File: src/rtl/bcd_pkg.sv
// Shared definitions for the BCD-to-binary converter.
//   state_e       : converter FSM states
//   BCD_MAX       : largest legal BCD digit
//   is_bcd_digit  : 1 when a nibble is a legal decimal digit
//   bin_width     : minimum binary width holding any DIGITS-digit decimal value
package bcd_pkg;

  typedef enum logic [1:0] {
    IDLE = 2'd0,
    CONV = 2'd1,
    DONE = 2'd2
  } state_e;

  localparam logic [3:0] BCD_MAX = 4'd9;

  function automatic logic is_bcd_digit(input logic [3:0] nibble);
    return nibble <= BCD_MAX;
  endfunction

  // ceil(log2(10^digits)); 10^digits is never a power of two, so $clog2 is exact.
  function automatic int unsigned bin_width(input int unsigned digits);
    longint unsigned p;
    p = 64'd1;
    for (int unsigned i = 0; i < digits; i++) begin
      p = p * 64'd10;
    end
    return $clog2(p);
  endfunction

endpackage

File: src/rtl/bcd_x10_add.sv
// One Horner step: sum = acc*10 + digit, truncated to BIN_W bits.
//   acc       : running binary accumulator
//   digit     : next BCD nibble
//   sum       : acc*10 + digit (mod 2^BIN_W)
//   digit_bad : digit is not a legal BCD digit (> 9)
module bcd_x10_add
  import bcd_pkg::*;
#(
  parameter int unsigned BIN_W = 14
) (
  input  logic [BIN_W-1:0] acc,
  input  logic [3:0]       digit,
  output logic [BIN_W-1:0] sum,
  output logic             digit_bad
);

  // x10 as x8 + x2; illegal digits still go through the arithmetic.
  assign sum       = (acc << 3) + (acc << 1) + BIN_W'(digit);
  assign digit_bad = !is_bcd_digit(digit);

endmodule

File: src/rtl/bcd_to_bin.sv
// Iterative packed-BCD to binary converter, one digit per clock, MSD first.
//   in_clk, in_rst         : clock, synchronous active-high reset
//   in_valid, out_up_ready : upstream handshake for in_bcd
//   in_bcd                 : packed BCD word, digit DIGITS-1 in the top nibble
//   out_valid, in_dn_ready : downstream handshake for out_bin/out_err
//   out_bin                : converted value, all ones if any nibble was > 9
//   out_err                : at least one nibble was > 9
module bcd_to_bin
  import bcd_pkg::*;
#(
  parameter int unsigned DIGITS = 4,
  parameter int unsigned BIN_W  = 14
) (
  input  logic                  in_clk,
  input  logic                  in_rst,
  input  logic                  in_valid,
  output logic                  out_up_ready,
  input  logic [4*DIGITS-1:0]   in_bcd,
  output logic                  out_valid,
  input  logic                  in_dn_ready,
  output logic [BIN_W-1:0]      out_bin,
  output logic                  out_err
);

  localparam int unsigned      CNT_W    = $clog2(DIGITS) + 1;
  localparam logic [CNT_W-1:0] CNT_LAST = CNT_W'(DIGITS - 1);

  state_e                state_q, state_d;
  logic [4*DIGITS-1:0]   shreg_q, shreg_d;
  logic [BIN_W-1:0]      acc_q, acc_d;
  logic [CNT_W-1:0]      cnt_q, cnt_d;
  logic                  err_q, err_d;
  logic [BIN_W-1:0]      out_bin_q, out_bin_d;
  logic                  out_err_q, out_err_d;

  logic [3:0]            digit;
  logic [BIN_W-1:0]      sum;
  logic                  digit_bad;

  assign digit = shreg_q[4*DIGITS-1 -: 4];

  bcd_x10_add #(
    .BIN_W (BIN_W)
  ) u_x10_add (
    .acc       (acc_q),
    .digit     (digit),
    .sum       (sum),
    .digit_bad (digit_bad)
  );

  always_comb begin
    state_d   = state_q;
    shreg_d   = shreg_q;
    acc_d     = acc_q;
    cnt_d     = cnt_q;
    err_d     = err_q;
    out_bin_d = out_bin_q;
    out_err_d = out_err_q;

    unique case (state_q)
      IDLE: begin
        if (in_valid) begin
          shreg_d = in_bcd;
          acc_d   = '0;
          cnt_d   = '0;
          err_d   = 1'b0;
          state_d = CONV;
        end
      end
      CONV: begin
        acc_d   = sum;
        err_d   = err_q | digit_bad;
        shreg_d = shreg_q << 4;
        cnt_d   = cnt_q + CNT_W'(1);
        if (cnt_q == CNT_LAST) begin
          // Result registers load with the final step so outputs stay glitch-free.
          out_bin_d = err_d ? '1 : sum;
          out_err_d = err_d;
          state_d   = DONE;
        end
      end
      DONE: begin
        if (in_dn_ready) begin
          state_d = IDLE;
        end
      end
      default: state_d = IDLE;
    endcase
  end

  always_ff @(posedge in_clk) begin
    if (in_rst) begin
      state_q   <= IDLE;
      shreg_q   <= '0;
      acc_q     <= '0;
      cnt_q     <= '0;
      err_q     <= 1'b0;
      out_bin_q <= '0;
      out_err_q <= 1'b0;
    end else begin
      state_q   <= state_d;
      shreg_q   <= shreg_d;
      acc_q     <= acc_d;
      cnt_q     <= cnt_d;
      err_q     <= err_d;
      out_bin_q <= out_bin_d;
      out_err_q <= out_err_d;
    end
  end

  assign out_up_ready = (state_q == IDLE);
  assign out_valid    = (state_q == DONE);
  assign out_bin      = out_bin_q;
  assign out_err      = out_err_q;

  // Too narrow a BIN_W wraps silently in hardware; flag it in simulation.
  always_ff @(posedge in_clk) begin
    assert (BIN_W >= bin_width(DIGITS))
      else $error("bcd_to_bin: BIN_W=%0d below minimum %0d", BIN_W, bin_width(DIGITS));
  end

endmodule

File: config.mk
export PLATFORM = ihp-sg13g2
export DESIGN_NAME = bcd_to_bin
export DESIGN_NICKNAME = d
export VERILOG_FILES = /design/src/rtl/bcd_pkg.sv /design/src/rtl/bcd_x10_add.sv /design/src/rtl/bcd_to_bin.sv
export SDC_FILE = /design/constraint.sdc
export NUM_CORES = 1
export LEC_CHECK = 0
export BUFFER_PORTS_ARGS = -buffer_cell sg13g2_buf_1
export CAP_MARGIN = 0
export CELL_PAD_IN_SITES_DETAIL_PLACEMENT = 1
export CELL_PAD_IN_SITES_GLOBAL_PLACEMENT = 1
export CORE_ASPECT_RATIO = 1.5
export CORE_UTILIZATION = 50
export DETAILED_ROUTE_END_ITERATION = 8
export PLACE_DENSITY = 0.94
export REMOVE_ABC_BUFFERS = 1
export SETUP_SLACK_MARGIN = 0.5
export SYNTH_ARGS = -nofsm -noshare
export SYNTH_HDL_FRONTEND = slang
export SYNTH_SLANG_ARGS = --single-unit
File: constraint.sdc
create_clock -name in_clk -period 4.5 [get_ports in_clk]
set_clock_uncertainty 0.2 [all_clocks]
set_input_delay 0.45 -clock in_clk [delete_from_list [all_inputs] [get_ports in_clk]]
set_output_delay 0.45 -clock in_clk [all_outputs]
set_load 0.01 [all_outputs]
After elaboration in Yosys (flattened, before gate mapping)

Cells that the tools add are included.

Bits in registers: 50
Input port bits: 20
Output and inout port bits: 17
Word-level logic and storage cells: 37

Add/sub/neg operators: 3
Magnitude comparators: 1
Equal/unequal tests: 6
Mux-type cells: 13
Bitwise operators: 1
Reductions and logical operators: 6

Operators by type and width:

| operator                                                        | number |
|---|---|
| 16-bit case mux with 2 select lines                             | 1 |
| 13-bit case mux with 2 select lines                             | 1 |
| 16-bit 2-to-1 mux                                               | 1 |
| 14-bit adder                                                    | 1 |
| 14-bit by 4-bit adder with 14-bit output                        | 1 |
| 14-bit 2-to-1 mux                                               | 1 |
| 13-bit 2-to-1 mux                                               | 1 |
| 2-bit 2-to-1 mux                                                | 3 |
| 2-bit case mux with 3 select lines                              | 1 |
| 3-bit case mux with 2 select lines                              | 1 |
| 4-bit <= comparator, second input constant                      | 1 |
| 2-bit != test, second input constant                            | 2 |
| 2-bit AND reduction                                             | 2 |
| 3-bit by 1-bit adder with 3-bit output, second input constant   | 1 |
| 3-bit by 2-bit == test with 1-bit output, second input constant | 1 |
| 3-bit 2-to-1 mux                                                | 1 |
| 3-bit AND reduction                                             | 1 |
| 2-bit by 1-bit == test with 1-bit output, second input constant | 1 |
| 2-bit == test, second input constant                            | 1 |
| 2-bit zero test                                                 | 1 |
| 2-bit by 1-bit != test with 1-bit output, second input constant | 1 |
| 1-bit case mux with 2 select lines                              | 1 |
| 2-bit nonzero test                                              | 1 |
| 1-bit zero test                                                 | 1 |
| 2 further kinds                                                 | 2 |

Logic depth before layout (Yosys ltp)

Gate-level depths: netlist (run 1).

Depth after elaboration: 4
Depth in mapped cells: 11
Mapped depth without buffers: 8

Modules after synthesis

From an unflattened synthesis (run 1), not the netlist that was laid out.

Cells, all modules: 510
Area total of the unflattened synthesis: 7,202.8 µm²

Modules (own cells, without submodules):

| module      | times used | cells an instance | area an instance (µm²) | seq. area each (µm²) |
|---|---|---|---|---|
| bcd_to_bin  | 1          | 291               | 4,878.7                | 2,498.4 |
| bcd_x10_add | 1          | 219               | 2,324.0                | 0.0 |

Worst setup path before layout (run 1)

No wires, ideal clock.

Kind: register to register
From: register shreg_q[15]
To: register out_bin_q[13], in the netlist out_bin[13]
Library setup time: 0.134 ns
Arrival time: 1.382 ns
Data required time: 4.166 ns
Path slack: 2.784 ns
Stages on the path, launching flop included: 10
Path buffers: 1
Period minus slack after synthesis: 1.716 ns
Cells stage by stage: dfrbpq_1 -> buf_8 -> xor2_1 -> or4_1 -> a22oi_1 -> o21ai_1 -> nand2_1 -> a221oi_1 -> mux2_1 -> nor4_2

Longest elaborated chain between the ends: 4
Elaborated cells between the ends (all ways): 5
Those cells by class: 1 x add/sub; 1 x order compare; 1 x mux; 1 x bitwise; 1 x reduce/logical

RTL lines:

| item                                                                             | RTL line          | source |
|---|---|---|
| start, declared                                                                  | bcd_to_bin.sv:29  | `logic [4*DIGITS-1:0] shreg_q, shreg_d;` |
| start signal, assigned                                                           | bcd_to_bin.sv:102 | `shreg_q <= shreg_d;` |
| branches (longest 3 deep; another with 14-bit by 4-bit adder with 14-bit output) | --                |  |
| 14-bit 2-to-1 mux (*)                                                            | bcd_to_bin.sv:77  | `out_bin_d = err_d ? '1 : sum;` |
| end signal, assigned                                                             | bcd_to_bin.sv:106 | `out_bin_q <= out_bin_d;` |
| end, declared                                                                    | bcd_to_bin.sv:33  | `logic [BIN_W-1:0] out_bin_q, out_bin_d;` |

Mark *: on every way between the ends.
A chain may end at the register's enable or synchronous reset.

Final worst setup path (run 1)

From: register acc_q[5]
To: register out_bin_q[13], in the netlist out_bin[13]

Longest elaborated chain between the ends: 3

RTL lines:

| item                                     | RTL line          | source |
|---|---|---|
| start, declared                          | bcd_to_bin.sv:30  | `logic [BIN_W-1:0] acc_q, acc_d;` |
| start signal, assigned                   | bcd_to_bin.sv:95  | `acc_q <= '0;` |
| start signal, assigned                   | bcd_to_bin.sv:103 | `acc_q <= acc_d;` |
| 14-bit adder                             | bcd_x10_add.sv:18 | `assign sum = (acc << 3) + (acc << 1) + BIN_W'(digit);` |
| 14-bit by 4-bit adder with 14-bit output | bcd_x10_add.sv:18 |  |
| 14-bit 2-to-1 mux                        | bcd_to_bin.sv:77  |  |

No other way between the ends.

==> results.txt, run 1 <==
- The flow inserted 0 tap cells.
- For the final routed database, the setup TNS stands at 0 ns.
- Final clock period utilization by the worst path: between 40% and 50%
- Detailed routing inserted a total of 3561 vias.
- After detailed placement, the total cell area comes to between 7000 and 8000 um2.
* Vias per Instance: about 6.1
- Number of hold violations in the final report: 0
- Top achievable clock speed: roughly 450 MHz
* Count of synthesis-stage warnings from yosys: 1
* Most common cell on crit path: buf_1
* Worst EP arrival: roughly 2.1 ns
- Worst slew pin tran: about 0.38 ns
* Metal4 wire length: between 700 and 800 um
- Area growth, synth to finish: 10.5%
- STA classifies the critical path endpoint as a flip-flop.
- Power spread over the standard cell area amounts to between 100 and 150 nW/um2.
- Once the floorplan was initialized, standard cells occupied approximately 52% of the core.
- Launching point of the worst reg2reg path: acc_q[5]
* Number of inserted diodes: 0
- Sequential share of the synthesized area: a little under two fifths
* Category of the critical setup timing path: flip-flop to flip-flop
- For this run, the slowest stage of the critical path takes 0.35 ns.
- CP max FO: 8
- Number of DRC violations after detailed-routing iteration 0: between 200 and 300
* Die ar.: 22600 um2
- Post-route DRC: 0
- Setup repair after global routing left no endpoint under its margin.
- Layout cell share with drive strength beyond 1: 1.87%
* Distinct cells, synth: 31
- Gr usage total: around 9.2%
- Clock-pin slew was measured on the worst setup and hold paths at about 0.05 ns.
- Core region area: 12700 um2
- The number of hold buffers added after CTS was 0.
- The H-tree generated during clock tree synthesis spans 3 levels.
- The critical path goes through buf_1, buf_1, buf_1, nor3_1, o21ai_1, nand3_1, o21ai_1, nand2_1, a221oi_1, mux2_1, nor4_2.
- Number of iterations in the first detailed-routing pass: 4
- The clock passes through at most 2 buffers.
* Run status: completed
* Root Driver: buf_4
- Req. time, crit path: roughly 4.4 ns
- Setup violations remaining at the end of the flow were counted as 0.
- The most critical setup path has its startpoint at acc_q[5].
* Total instance count after detailed placement: between 500 and 600
- For this design the static power due to leakage is between 200 and 300 nW.
- IR analysis of the VDD net gives a maximum drop of approximately 1500 uV.
* Critical Path Source Type: flip-flop
- Hold Path Origin: shreg_q[8]
- The first global-routing pass estimated between 20000 and 25000 um of wire.
- Total wirelength of the detailed-routed design: about 15000 um
- Avg Synthesized Cell Area: 13.5 um2
* IO buf count: 36
- Summing every instance area after synthesis gives 6590 um2.
* Overall overflow remaining after global route: 0
- The final-report max-slew violation count was 0.
- The later pin in the worst-skew pair is clocked with a latency of about 0.24 ns.
* Slew headroom: approximately 85%
- After detailed routing, the average wire length per cell comes to 24.7 um.
- After layout, the minimum clock period comes to approximately 2.2 ns.
- In the synthesized netlist, the number of instances is slightly below 500.
- Number of rows in the core area: 36
- Cell area after layout: 7280 um2
* Post-cts sizing count: 0
* Path category of the worst min-delay check: flip-flop to flip-flop
* Antenna violations before repair: 0
* CTS Buf Count: 9
- The detailed router put a total of roughly 8700 um of wire on Metal2.
- For this design, the sink count on the clock tree is 50.
- At the end of routability-driven placement, the weighted congestion stood at 0.487.
* Count of boundary I/O pins: 37
- Cell type of the slowest stage on the worst timing path: a221oi_1
- Predominant post-synthesis flop cell: dfrbpq_1
- Detailed placement finished with a half-perimeter wire length of about 12000 um.
- The net count of the finished layout is around 600.
- Total length of routed Metal3 wires: around 5100 um
- The max-fanout violation count was 0.
* Horiz. Die Dim: 129 um
* Post-route non-filler standard cell count: approximately 600
* Synthesis-stage register bit count: 50
* Residual antenna-violating net count after detailed routing: 0
* Via count of the first global-routing pass: 3607
- Largest net degree at the start of global routing: 9
- Max-cap violations in this run came to 0.
* Clock tree from TritonCTS: done
- In this run the post-CTS setup repair buffer count came out at 0.
- The die is 176 um tall.
==> final cells by class <==
type	instances	area (um2)
clock buffers	9	131
clock inverters	6	32.7
fillers	961	5390
inverters	14	76.2
multi-input cells	378	3650
flip-flops and latches	50	2450
tie cells	50	363
repair buffers	81	588
==> cell families after synthesis <==
| logic type | Yosys count | synth area share [%] |
|---|---|---|
| xor gates and xnor gates | 31 | 6.83 |
| AOI/OAI and AO/OA | 131 | 19.9 |
| muxes | 5 | 1.38 |
| other | 1 | 0.110 |
| and+or+nand+nor | 211 | 27.2 |
| DFF | 50 | 37.2 |
| buffers and inverters | 61 | 7.46 |
==> report_power, final <==
| group | switching, mW | total, mW | internal, mW |
|---|---|---|---|
| clock network | 0.102 | 0.180 | 0.0778 |
| registers | 0.00692 | 0.619 | 0.612 |
| logic | 0.0427 | 0.0629 | 0.0201 |
==> path summary, 6_finish.rpt <==
kind,cells past startpoint,slack (ns),endpoint
max,11,2.27,out_bin[13]
min,2,0.11,shreg_q[12]
max reg2reg,11,2.27,out_bin[13]
min reg2reg,2,0.11,shreg_q[12]
==> placed cells by master (no fill, tap or decap), types with 2 or more instances in the layout <==
master / n
nand4_1: 4
or3_1: 3
a221oi_1: 10
or2_1: 10
and2_1: 7
nor3_1: 16
nor4_1: 7
a22oi_1: 19
nor2b_1: 5
buf_1: 81
and4_1: 2
nand2b_1: 9
a21o_1: 8
buf_4: 9
nor2_1: 76
dfrbpq_1: 50
nand2_1: 48
xnor2_1: 18
xor2_1: 13
mux2_1: 5
inv_1: 20
nand3b_1: 4
and3_1: 8
nand3_1: 10
a21oi_1: 59
o21ai_1: 34
tiehi: 50
==> routing by layer <==
layer   global-route usage, %  part of all wire (%)
Metal2                   27.0                    60
Metal3                   11.1                    35
Metal4                  0.100                   4.9
Metal5                      0                 0.028
==> Yosys cell counts (10+ instances only) <==
cell      number  area (um2)
xor2_1        13         189
nand3_1       10        90.7
nor3_1        16         145
inv_1         14        76.2
nor2_1        76         552
nand2_1       48         348
or2_1         10        90.7
buf_1         30         218
a22oi_1       19         206
buf_2         14         127
a221oi_1      10         145
o21ai_1       34         308
xnor2_1       18         261
a21oi_1       59         535
dfrbpq_1      50        2450
==> registers in the layout, summed over array words and instances, names as in the netlist <==
name,cells
cnt_q,3
state_q,2
acc_q,13
err_q,1
out_err,1
out_bin,14
shreg_q,16
==> through the flow <==
stage,total power [mW],hold slack (ns),util (%),setup WS [ns]
floorplan,0.662,0.0773,-,2.09
global placement,0.685,0.0885,56.2,2.40
detailed placement,0.688,0.101,56.2,2.29
CTS,0.866,0.116,57.5,2.28
global route,0.893,0.133,57.5,2.11
finish,0.862,0.111,57.5,2.27
==> worst max-delay path: cells and delay by family (launching register included) <==
kind                   cells  cell delay [ns]
AO/OA/AOI/OAI              3             0.58
buffers and inverters      3             0.49
AND/OR/NAND/NOR            4             0.39
multiplexers               1             0.25
flip-flops                 1             0.19
(Power assumes the default switching activity.)
==> inputs of run 2 (changes only) <==
--- a/config.mk
+++ b/config.mk
@@ -10,9 +10,9 @@
 export CELL_PAD_IN_SITES_DETAIL_PLACEMENT = 1
 export CELL_PAD_IN_SITES_GLOBAL_PLACEMENT = 1
 export CORE_ASPECT_RATIO = 1.5
-export CORE_UTILIZATION = 50
+export CORE_UTILIZATION = 47
 export DETAILED_ROUTE_END_ITERATION = 8
-export PLACE_DENSITY = 0.94
+export PLACE_DENSITY = 0.89
 export REMOVE_ABC_BUFFERS = 1
 export SETUP_SLACK_MARGIN = 0.5
 export SYNTH_ARGS = -nofsm -noshare
==> constraint.sdc (replaced) <==
create_clock -name in_clk -period 2.3 [get_ports in_clk]
set_clock_uncertainty 0.2 [all_clocks]
set_input_delay 0.23 -clock in_clk [delete_from_list [all_inputs] [get_ports in_clk]]
set_output_delay 0.23 -clock in_clk [all_outputs]
set_load 0.01 [all_outputs]
==> results.txt, run 2 (same netlist as run 1, synthesis figures left out) <==
- Run status: completed
- Internal Dissipation: 1.54 mW (+120%)
* Root Driver: buf_8
* Total wirelength of the detailed-routed design: 16200 um (+12%)
- The total number of vias was 3924 (+10%).
- GP Congestion: 0.492 (+0.92%)
- The global-route congestion overflow total came to 0 (unchanged).
- Number of DRC violations after detailed-routing iteration 0: 309 (+15%)
- Clock tree buffer depth: 2 (unchanged)
- The worst setup path is launched from a flip-flop.
* Final setup violation count: 0 (unchanged)
- Total length of routed Metal3 wires: 5780 um (+13%)
* Total power: 1.89 mW (+120%)
* Post-DR wirelength/cell: 26.2 um (+5.9%)
- CP Cell Sequence: xor2_1, nand4_1, a22oi_1, o21ai_1, buf_2, o21ai_1, buf_1, a221oi_1, buf_2, mux2_1, nor3_2
- Post-layout nets: 636 (+5.3%)
- The height of the die was 180 um (+2.5%).
* Horiz. Die Dim: 132 um (+2.3%)
* Fillcell total: 1034 (+7.6%)
- Post-route DRC: 0 (unchanged)
- The non-filler instance count after layout was 620 (+5.4%).
- The number of diodes added for antenna fixing is 0 (unchanged).
- The register with the most flip-flops in the final layout is shreg_q.
- Flip-flop count of the largest register after layout: 16 (unchanged)
- CTS Buf Count: 9 (unchanged)
- Antenna violations before repair: 0 (unchanged)
- Number of hold violations in the final report: 0 (unchanged)
- Estimated wirelength of the detail-placed design: 11800 um (+0.74%)
- Crit end category: flip-flop
- The critical path in this run is classified as flip-flop to flip-flop.
- IO buf count: 36 (unchanged)
* Effective utilization at floorplan: 47.8% (-4.2 points)
- Count of boundary I/O pins: 37 (unchanged)
- The power per cell area came to 243 nW/um2 (+110%).
* Wire length of the first global-routing pass: 24700 um (+4.8%)
- The max-cap check violation count is 0 (unchanged).
- Gr usage total: 9.06% (-0.12 points)
- Number of buffers inserted by hold repair at cts: 0 (unchanged)
- Largest net degree at the start of global routing: 9 (unchanged)
- The clock latency of the later-clocked register in the worst-skew pair was 0.18 ns (-0.06 ns).
* Final clock period utilization by the worst path: 83.7% (+34 points)
- The share of power burned in registers is 64.3% (-7.5 points).
* Metal2 wire length: 9630 um (+11%)
- The total length of routed Metal4 wires came to 796 um (+13%).
- The count of nets left with antenna violations after detail routing came to 0 (unchanged).
- Clock network power share: 28.6% (+7.7 points)
* Switching component of the power: 347 uW (+130%)
- Crit-path max cell delay: 0.22 ns (-0.13 ns)
- Number of max-fanout violations in the final report: 0 (unchanged)
* Slew headroom: 88.6% (+3.9 points)
- The overall die area came to 23700 um2 (+4.9%).
* Sink count of the clock tree: 50 (unchanged)
- Path category of the worst min-delay check: input pin to flip-flop
* Switching Fraction: 18.4% (+0.71 points)
- The leakage dissipation came to 331 nW (+15%).
* Area growth, synth to finish: 17.9%
* Total instance count after detailed placement: 576 (+0.52%)
- The largest fanout on the critical path was 6 (-2).
- Core region area: 13800 um2 (+8.8%)
- The number of iterations in the first detailed-routing pass was 4 (unchanged).
- The number of vias per cell after detailed routing was 6.33 (+4.5%).
- The number of tap cells inserted was 0 (unchanged).
- Most frequent cells in the layout: 92 x buf_1, 75 x nor2_1, 57 x a21oi_1, 50 x tiehi, 48 x nand2_1
- Setup repair after global routing missed its margin: yes
- Top achievable clock speed: 519 MHz (+16%)
* Most common cell after layout, fill and taps aside: buf_1
* Via count of the first global-routing pass: 3767 (+4.4%)
- The number of rows in the core area came to 38 (+5.6%).
* Cell type of the slowest stage on the worst timing path: dfrbpq_2
* Clock input transition at the sequential cells of the worst setup and hold paths: 0.03 ns (-0.02 ns)
- The share of post-route cells with drive strength above 1 is 9.35% (+7.5 points).
* Clock tree from TritonCTS: done
- Combinational cell fraction of total power: 7.0% (-0.3 points)
* Peak ir drop on the vdd network: 2670 uV (+75%)
- Req. time, crit path: 2.15 ns (-2.26 ns)
- Worst slew pin tran: 0.286 ns (-0.0978 ns)
- The depth of the CTS H-tree came to 3 (unchanged).
* Pins Over Slew Limit: 0 (unchanged)
- Tmin final: 1.93 ns (-0.304 ns)
* Worst EP arrival: 1.78 ns (-0.36 ns)
[run 2: cell types whose count changed in the layout (fill, tap and decap cells not counted), moves of 3 or more]
cell and change:
dfrbpq_2 +9, nor4_1 -5, dfrbpq_1 -9, nor4_2 +5
buf_1 +11, nor3_2 +3, nor3_1 -3, buf_2 +18
buf_8 +9, buf_4 -6
[run 2: critical path, delay by kind of cell, from the launching register on]
| family | cells | cell delay, ns |
|---|---|---|
| flops | 1 | 0.22 |
| simple gates | 2 | 0.27 |
| mux | 1 | 0.14 |
| xor+xnor | 1 | 0.18 |
| compound gates | 4 | 0.45 |
| buf+inv | 3 | 0.32 |
[run 2: layout make-up]
cell class                      instances  area [um2]  share of cell area, %
Sequential cell                        50        2470                   31.7
Inverter                               14        78.0                   1.00
Clock inverter                          6        32.7                  0.420
Multi-Input combinational cell        378        3750                   48.2
Clock buffer                            9         212                   2.73
Tie cell                               50         363                   4.67
Timing Repair Buffer                  113         875                   11.2
[run 2: final timing paths]
| check | start | end | slack (ns) | depth (start not counted) |
|---|---|---|---|---|
| max | acc_q[2] | acc_q[11] | 0.37 | 11 |
| min | in_dn_ready | state_q[1] | 0.08 | 4 |
| max reg2reg | acc_q[2] | acc_q[11] | 0.37 | 11 |
| min reg2reg | shreg_q[5] | shreg_q[9] | 0.11 | 2 |
[run 2: power groups by stage]
stage | combinational (mW) | sequential [mW] | clock (mW)
final | 0.133 | 1.22 | 0.542
after global routing | 0.149 | 1.22 | 0.587
after CTS | 0.123 | 1.22 | 0.547
after detailed placement | 0.120 | 1.23 | 0
after global placement | 0.114 | 1.23 | 0
after floorplan | 0.0689 | 1.23 | 0
[run 2: timing repair]
| item | 4_1_cts | 5_1_grt |
|---|---|---|
| resized for setup | 18 | 22 |
| pin swaps | 9 | 21 |
| endpoints found under the setup margin | 11 | 21 |
| setup buffers | 12 | 17 |
[run 2: stage by stage]
stage	worst slack [ns]	setup TNS (ns)	util [%]	hold slack [ns]	instance area, um2
floorplan	-0.110	-0.174	-	0.0773	6530
global placement	0.368	0	51.8	0.0862	7150
detailed placement	0.292	0	51.8	0.101	7150
CTS	0.494	0	54.9	0.0680	7570
global route	0.290	0	56.4	0.0885	7780
finish	0.374	0	56.4	0.0771	7780
[run 2: metal layers]
| metal | share of wire, % | GRT usage [%] | vias up |
|---|---|---|---|
| Metal1 | - | - | 1924 |
| Metal4 | 4.9 | 0.468 | 2 |
| Metal5 | 0.068 | 0 | - |
| Metal3 | 36 | 11.1 | 149 |
| Metal2 | 59 | 26.7 | 1849 |
==> inputs of run 3 (changes only) <==
--- a/config.mk
+++ b/config.mk
@@ -10,9 +10,9 @@
 export CELL_PAD_IN_SITES_DETAIL_PLACEMENT = 1
 export CELL_PAD_IN_SITES_GLOBAL_PLACEMENT = 1
 export CORE_ASPECT_RATIO = 1.5
-export CORE_UTILIZATION = 47
+export CORE_UTILIZATION = 42
 export DETAILED_ROUTE_END_ITERATION = 8
-export PLACE_DENSITY = 0.89
+export PLACE_DENSITY = 0.85
 export REMOVE_ABC_BUFFERS = 1
 export SETUP_SLACK_MARGIN = 0.5
 export SYNTH_ARGS = -nofsm -noshare
==> constraint.sdc (replaced) <==
create_clock -name in_clk -period 1.6 [get_ports in_clk]
set_clock_uncertainty 0.2 [all_clocks]
set_input_delay 0.16 -clock in_clk [delete_from_list [all_inputs] [get_ports in_clk]]
set_output_delay 0.16 -clock in_clk [all_outputs]
set_load 0.01 [all_outputs]
==> results.txt, run 3 (same netlist as run 1, synthesis figures left out) <==
* Tmin final: 1.91 ns (-0.0148 ns)
- Clock input transition at the sequential cells of the worst setup and hold paths: 0.04 ns (about the same)
- Number of cells traversed by the worst register-to-register path: 11 (unchanged)
* Placed cell areas: 7740 um2 (+8.4%)
- The share of power burned in registers came to 61.1% (-3.2 points).
- Peak ir drop on the vdd network: 4290 uV (+61%)
- Critical Path Source Type: flip-flop
* Number of inserted diodes: 0 (unchanged)
- Req. time, crit path: 1.44 ns (-0.71 ns)
- Most frequent cells in the layout: 133 x buf_1, 59 x nor2_1, 50 x tiehi, 36 x a21oi_2, 36 x dfrbpq_1
- Layout cell share with drive strength beyond 1: 25.0% (+16 points)
- Launching point of the worst reg2reg path: acc_q[4]
- Gr usage total: 10.8% (+1.8 points)
* Top achievable clock speed: 523 MHz (+0.78%)
* Count of boundary I/O pins: 37 (unchanged)
- The cell sitting at the root of the clock tree is a buf_8.
- Residual antenna-violating net count after detailed routing: 0 (unchanged)
- Crit end category: flip-flop
* Largest net degree at the start of global routing: 9 (unchanged)
* H-tree Lvls: 3 (unchanged)
* Register with the most flip-flops: shreg_q
* Effective utilization at floorplan: 42.9% (-5.0 points)
- The overall die area is 25900 um2 (+9.1%).
* CP Cell Sequence: buf_2, o21ai_1, a21oi_1, a22oi_1, buf_1, nand2_1, a221oi_1, buf_2, buf_2, nand3b_1, nand3_1
* IO buf count: 36 (unchanged)
* Category of the critical setup timing path: flip-flop to flip-flop
- Horiz. Die Dim: 137 um (+4.2%)
- By instance count, the cell type seen most on the critical path is buf_2.
* Die Y: 188 um (+4.7%)
- Combinational cell fraction of total power: 11.2% (+4.2 points)
- The post-layout utilization of the core was 60.5% (+4.1 points).
- Post-DR wirelength/cell: 34.3 um (+31%)
- The number of setup violations in the final report came to 18 (+18).
- CP max FO: 5 (-1)
* Run status: finished, violations left
- The net switching component of the power was 583 uW (+68%).
- Via count of the first global-routing pass: 4466 (+19%)
- The worst hold path belongs to the class input pin to flip-flop.
* Reg2Reg Setup Slack: -0.31 ns (-0.69 ns)
- The footprint of the multi-input gates is 4060 um2 (+8.1%).
* Flip-flop count of the largest register after layout: 16 (unchanged)
- The number of rows in the core area was 40 (+5.3%).
- Fillcell total: 1058 (+2.3%)
- The final reports fail on setup timing.
- Overall overflow remaining after global route: 0 (unchanged)
* Number of hold violations in the final report: 0 (unchanged)
- The final RePlAce weighted congestion came to 0.501 (+1.9%).
- Clock tree buffer depth: 2 (unchanged)
* Number of max-fanout violations in the final report: 0 (unchanged)
- The transition time at the pin with the least slew margin was 0.342 ns (+0.0564 ns).
- The number of DRC violations after detailed routing came to 0 (unchanged).
- Cell area after layout: 9310 um2 (+20%)
- Wire length of the first global-routing pass: 31600 um (+28%)
- Routed vias: 4813 (+23%)
- Number of well-tap cells placed: 0 (unchanged)
- Setup repair after global routing missed its margin: yes
- The number of nets in the layout was 723 (+14%).
- TritonCTS built the clock tree.
* Most common cell after layout, fill and taps aside: buf_1
* Core region area: 15400 um2 (+12%)
- The clock buffer count from CTS was 9 (unchanged).
* Final clock period utilization by the worst path: 119% (+36 points)
* Internal Dissipation: 2.29 mW (+48%)
- The detailed-placement wirelength estimate came to 13000 um (+11%).
- Pre-CTS setup slack: -0.265 ns (-0.557 ns)
- The number of iterations in the first detailed-routing pass was 5 (+1).
- Hold Path Origin: in_bcd[15]
- The initial antenna violation count came to 0 (unchanged).
- In this run the critical register-to-register path is captured at acc_q[9].
- The switching power share of the total was 20.3% (+1.9 points).
- Number of DRC violations after detailed-routing iteration 0: 514 (+66%)
- The aggregate routed wire length came to 24300 um (+50%).
- The clock latency of the later-clocked register in the worst-skew pair is 0.18 ns (about the same).
- The biggest cell delay along the critical path is 0.22 ns (about the same).
* Clock network power share: 27.7% (-0.9 points)
* Slew headroom: 86.4% (-2.2 points)
- Minimum setup slack in the final design: -0.311 ns (-0.685 ns)
- Worst hold path depth: 5 (+1)
- MaxCap Viol Count: 0 (unchanged)
- Compared with the post-synthesis result, the final layout area differs by 41.2%.
- For this design, the slowest cell found on the critical path is dfrbpq_2.
- Hold Path Sink: shreg_q[15]
- Worst EP arrival: 1.76 ns (-0.02 ns)
* Static Leak: 361 nW (+9.1%)
- The sequential cell area is 2470 um2 (+0.37%).
* Pins Over Slew Limit: 0 (unchanged)
- The number of vias per cell after detailed routing came to 6.81 (+7.6%).
- Sink count of the clock tree: 50 (unchanged)
- The power per cell area came to 308 nW/um2 (+27%).
==> run 3: cell count changes in the layout (fill, tap and decap cells not counted), moves of 17 or more <==
cell | previous run | this run
a21oi_1 | 57 | 24
nand2_1 | 48 | 31
buf_1 | 92 | 133
buf_8 | 9 | 33
nand2_2 | 0 | 17
a21oi_2 | 3 | 36
==> run 3: through the flow <==
step                total power [mW]  std cells  setup TNS (ns)  hold slack, ns
finish                          2.87        707           -3.45          0.0217
global route                    2.95        707           -4.86          0.0172
CTS                             2.77        689           -1.12         0.00146
detailed placement              1.96        653           -2.58           0.103
global placement                1.95        653           -1.28          0.0871
floorplan                       1.86        492          -13.71          0.0127
==> run 3: layout make-up <==
type | count | area share [%]
Clock buffer | 9 | 2.28
Clock inverter | 6 | 0.351
Inverter | 14 | 0.838
Multi-Input combinational cell | 378 | 43.6
Sequential cell | 50 | 26.6
Tie cell | 50 | 3.90
Timing Repair Buffer | 200 | 22.5
==> run 3: worst max path at each step <==
stage / from / end / slack [ns] / cells past startpoint
2_1_floorplan: state_q[0] / out_bin[13] / -0.81 / 7
3_3_place_gp: acc_q[2] / acc_q[11] / -0.17 / 8
3_5_place_dp: acc_q[2] / out_bin[11] / -0.27 / 8
4_1_cts: acc_q[2] / out_bin[13] / -0.14 / 10
5_1_grt: acc_q[2] / acc_q[9] / -0.39 / 11
6_report: acc_q[4] / acc_q[9] / -0.31 / 11
==> run 3: what timing repair did <==
item                                    4_1_cts  5_1_grt
pin swaps                                    26       33
setup buffers                                20       18
gates resized for setup                     120       72
hold buffers                                  1        0
hold endpoints to repair                      1        0
endpoints found under the setup margin       52       51
==> run 3: power groups by stage <==
stage | Combinational [mW] | Clock [mW] | Sequential (mW)
2_1_floorplan | 0.0990 | 0 | 1.76
3_3_place_gp | 0.186 | 0 | 1.76
3_5_place_dp | 0.196 | 0 | 1.76
4_1_cts | 0.246 | 0.777 | 1.75
5_1_grt | 0.346 | 0.845 | 1.75
6_report | 0.323 | 0.794 | 1.75
==> run 3: critical path, delay by kind of cell, from the launching register on <==
| kind | cells | cell delay, ns |
|---|---|---|
| and+or+nand+nor | 3 | 0.28 |
| DFF | 1 | 0.22 |
| AOI/OAI and AO/OA | 4 | 0.59 |
| buffers and inverters | 4 | 0.47 |
==> run 3: per-layer routing <==
metal / part of all wire, % / global-route usage [%] / wire length [um]
Metal5: 0 / 0 / 0
Metal4: 16 / 2.17 / 3780
Metal3: 32 / 12.2 / 7870
Metal2: 52 / 31.8 / 12600
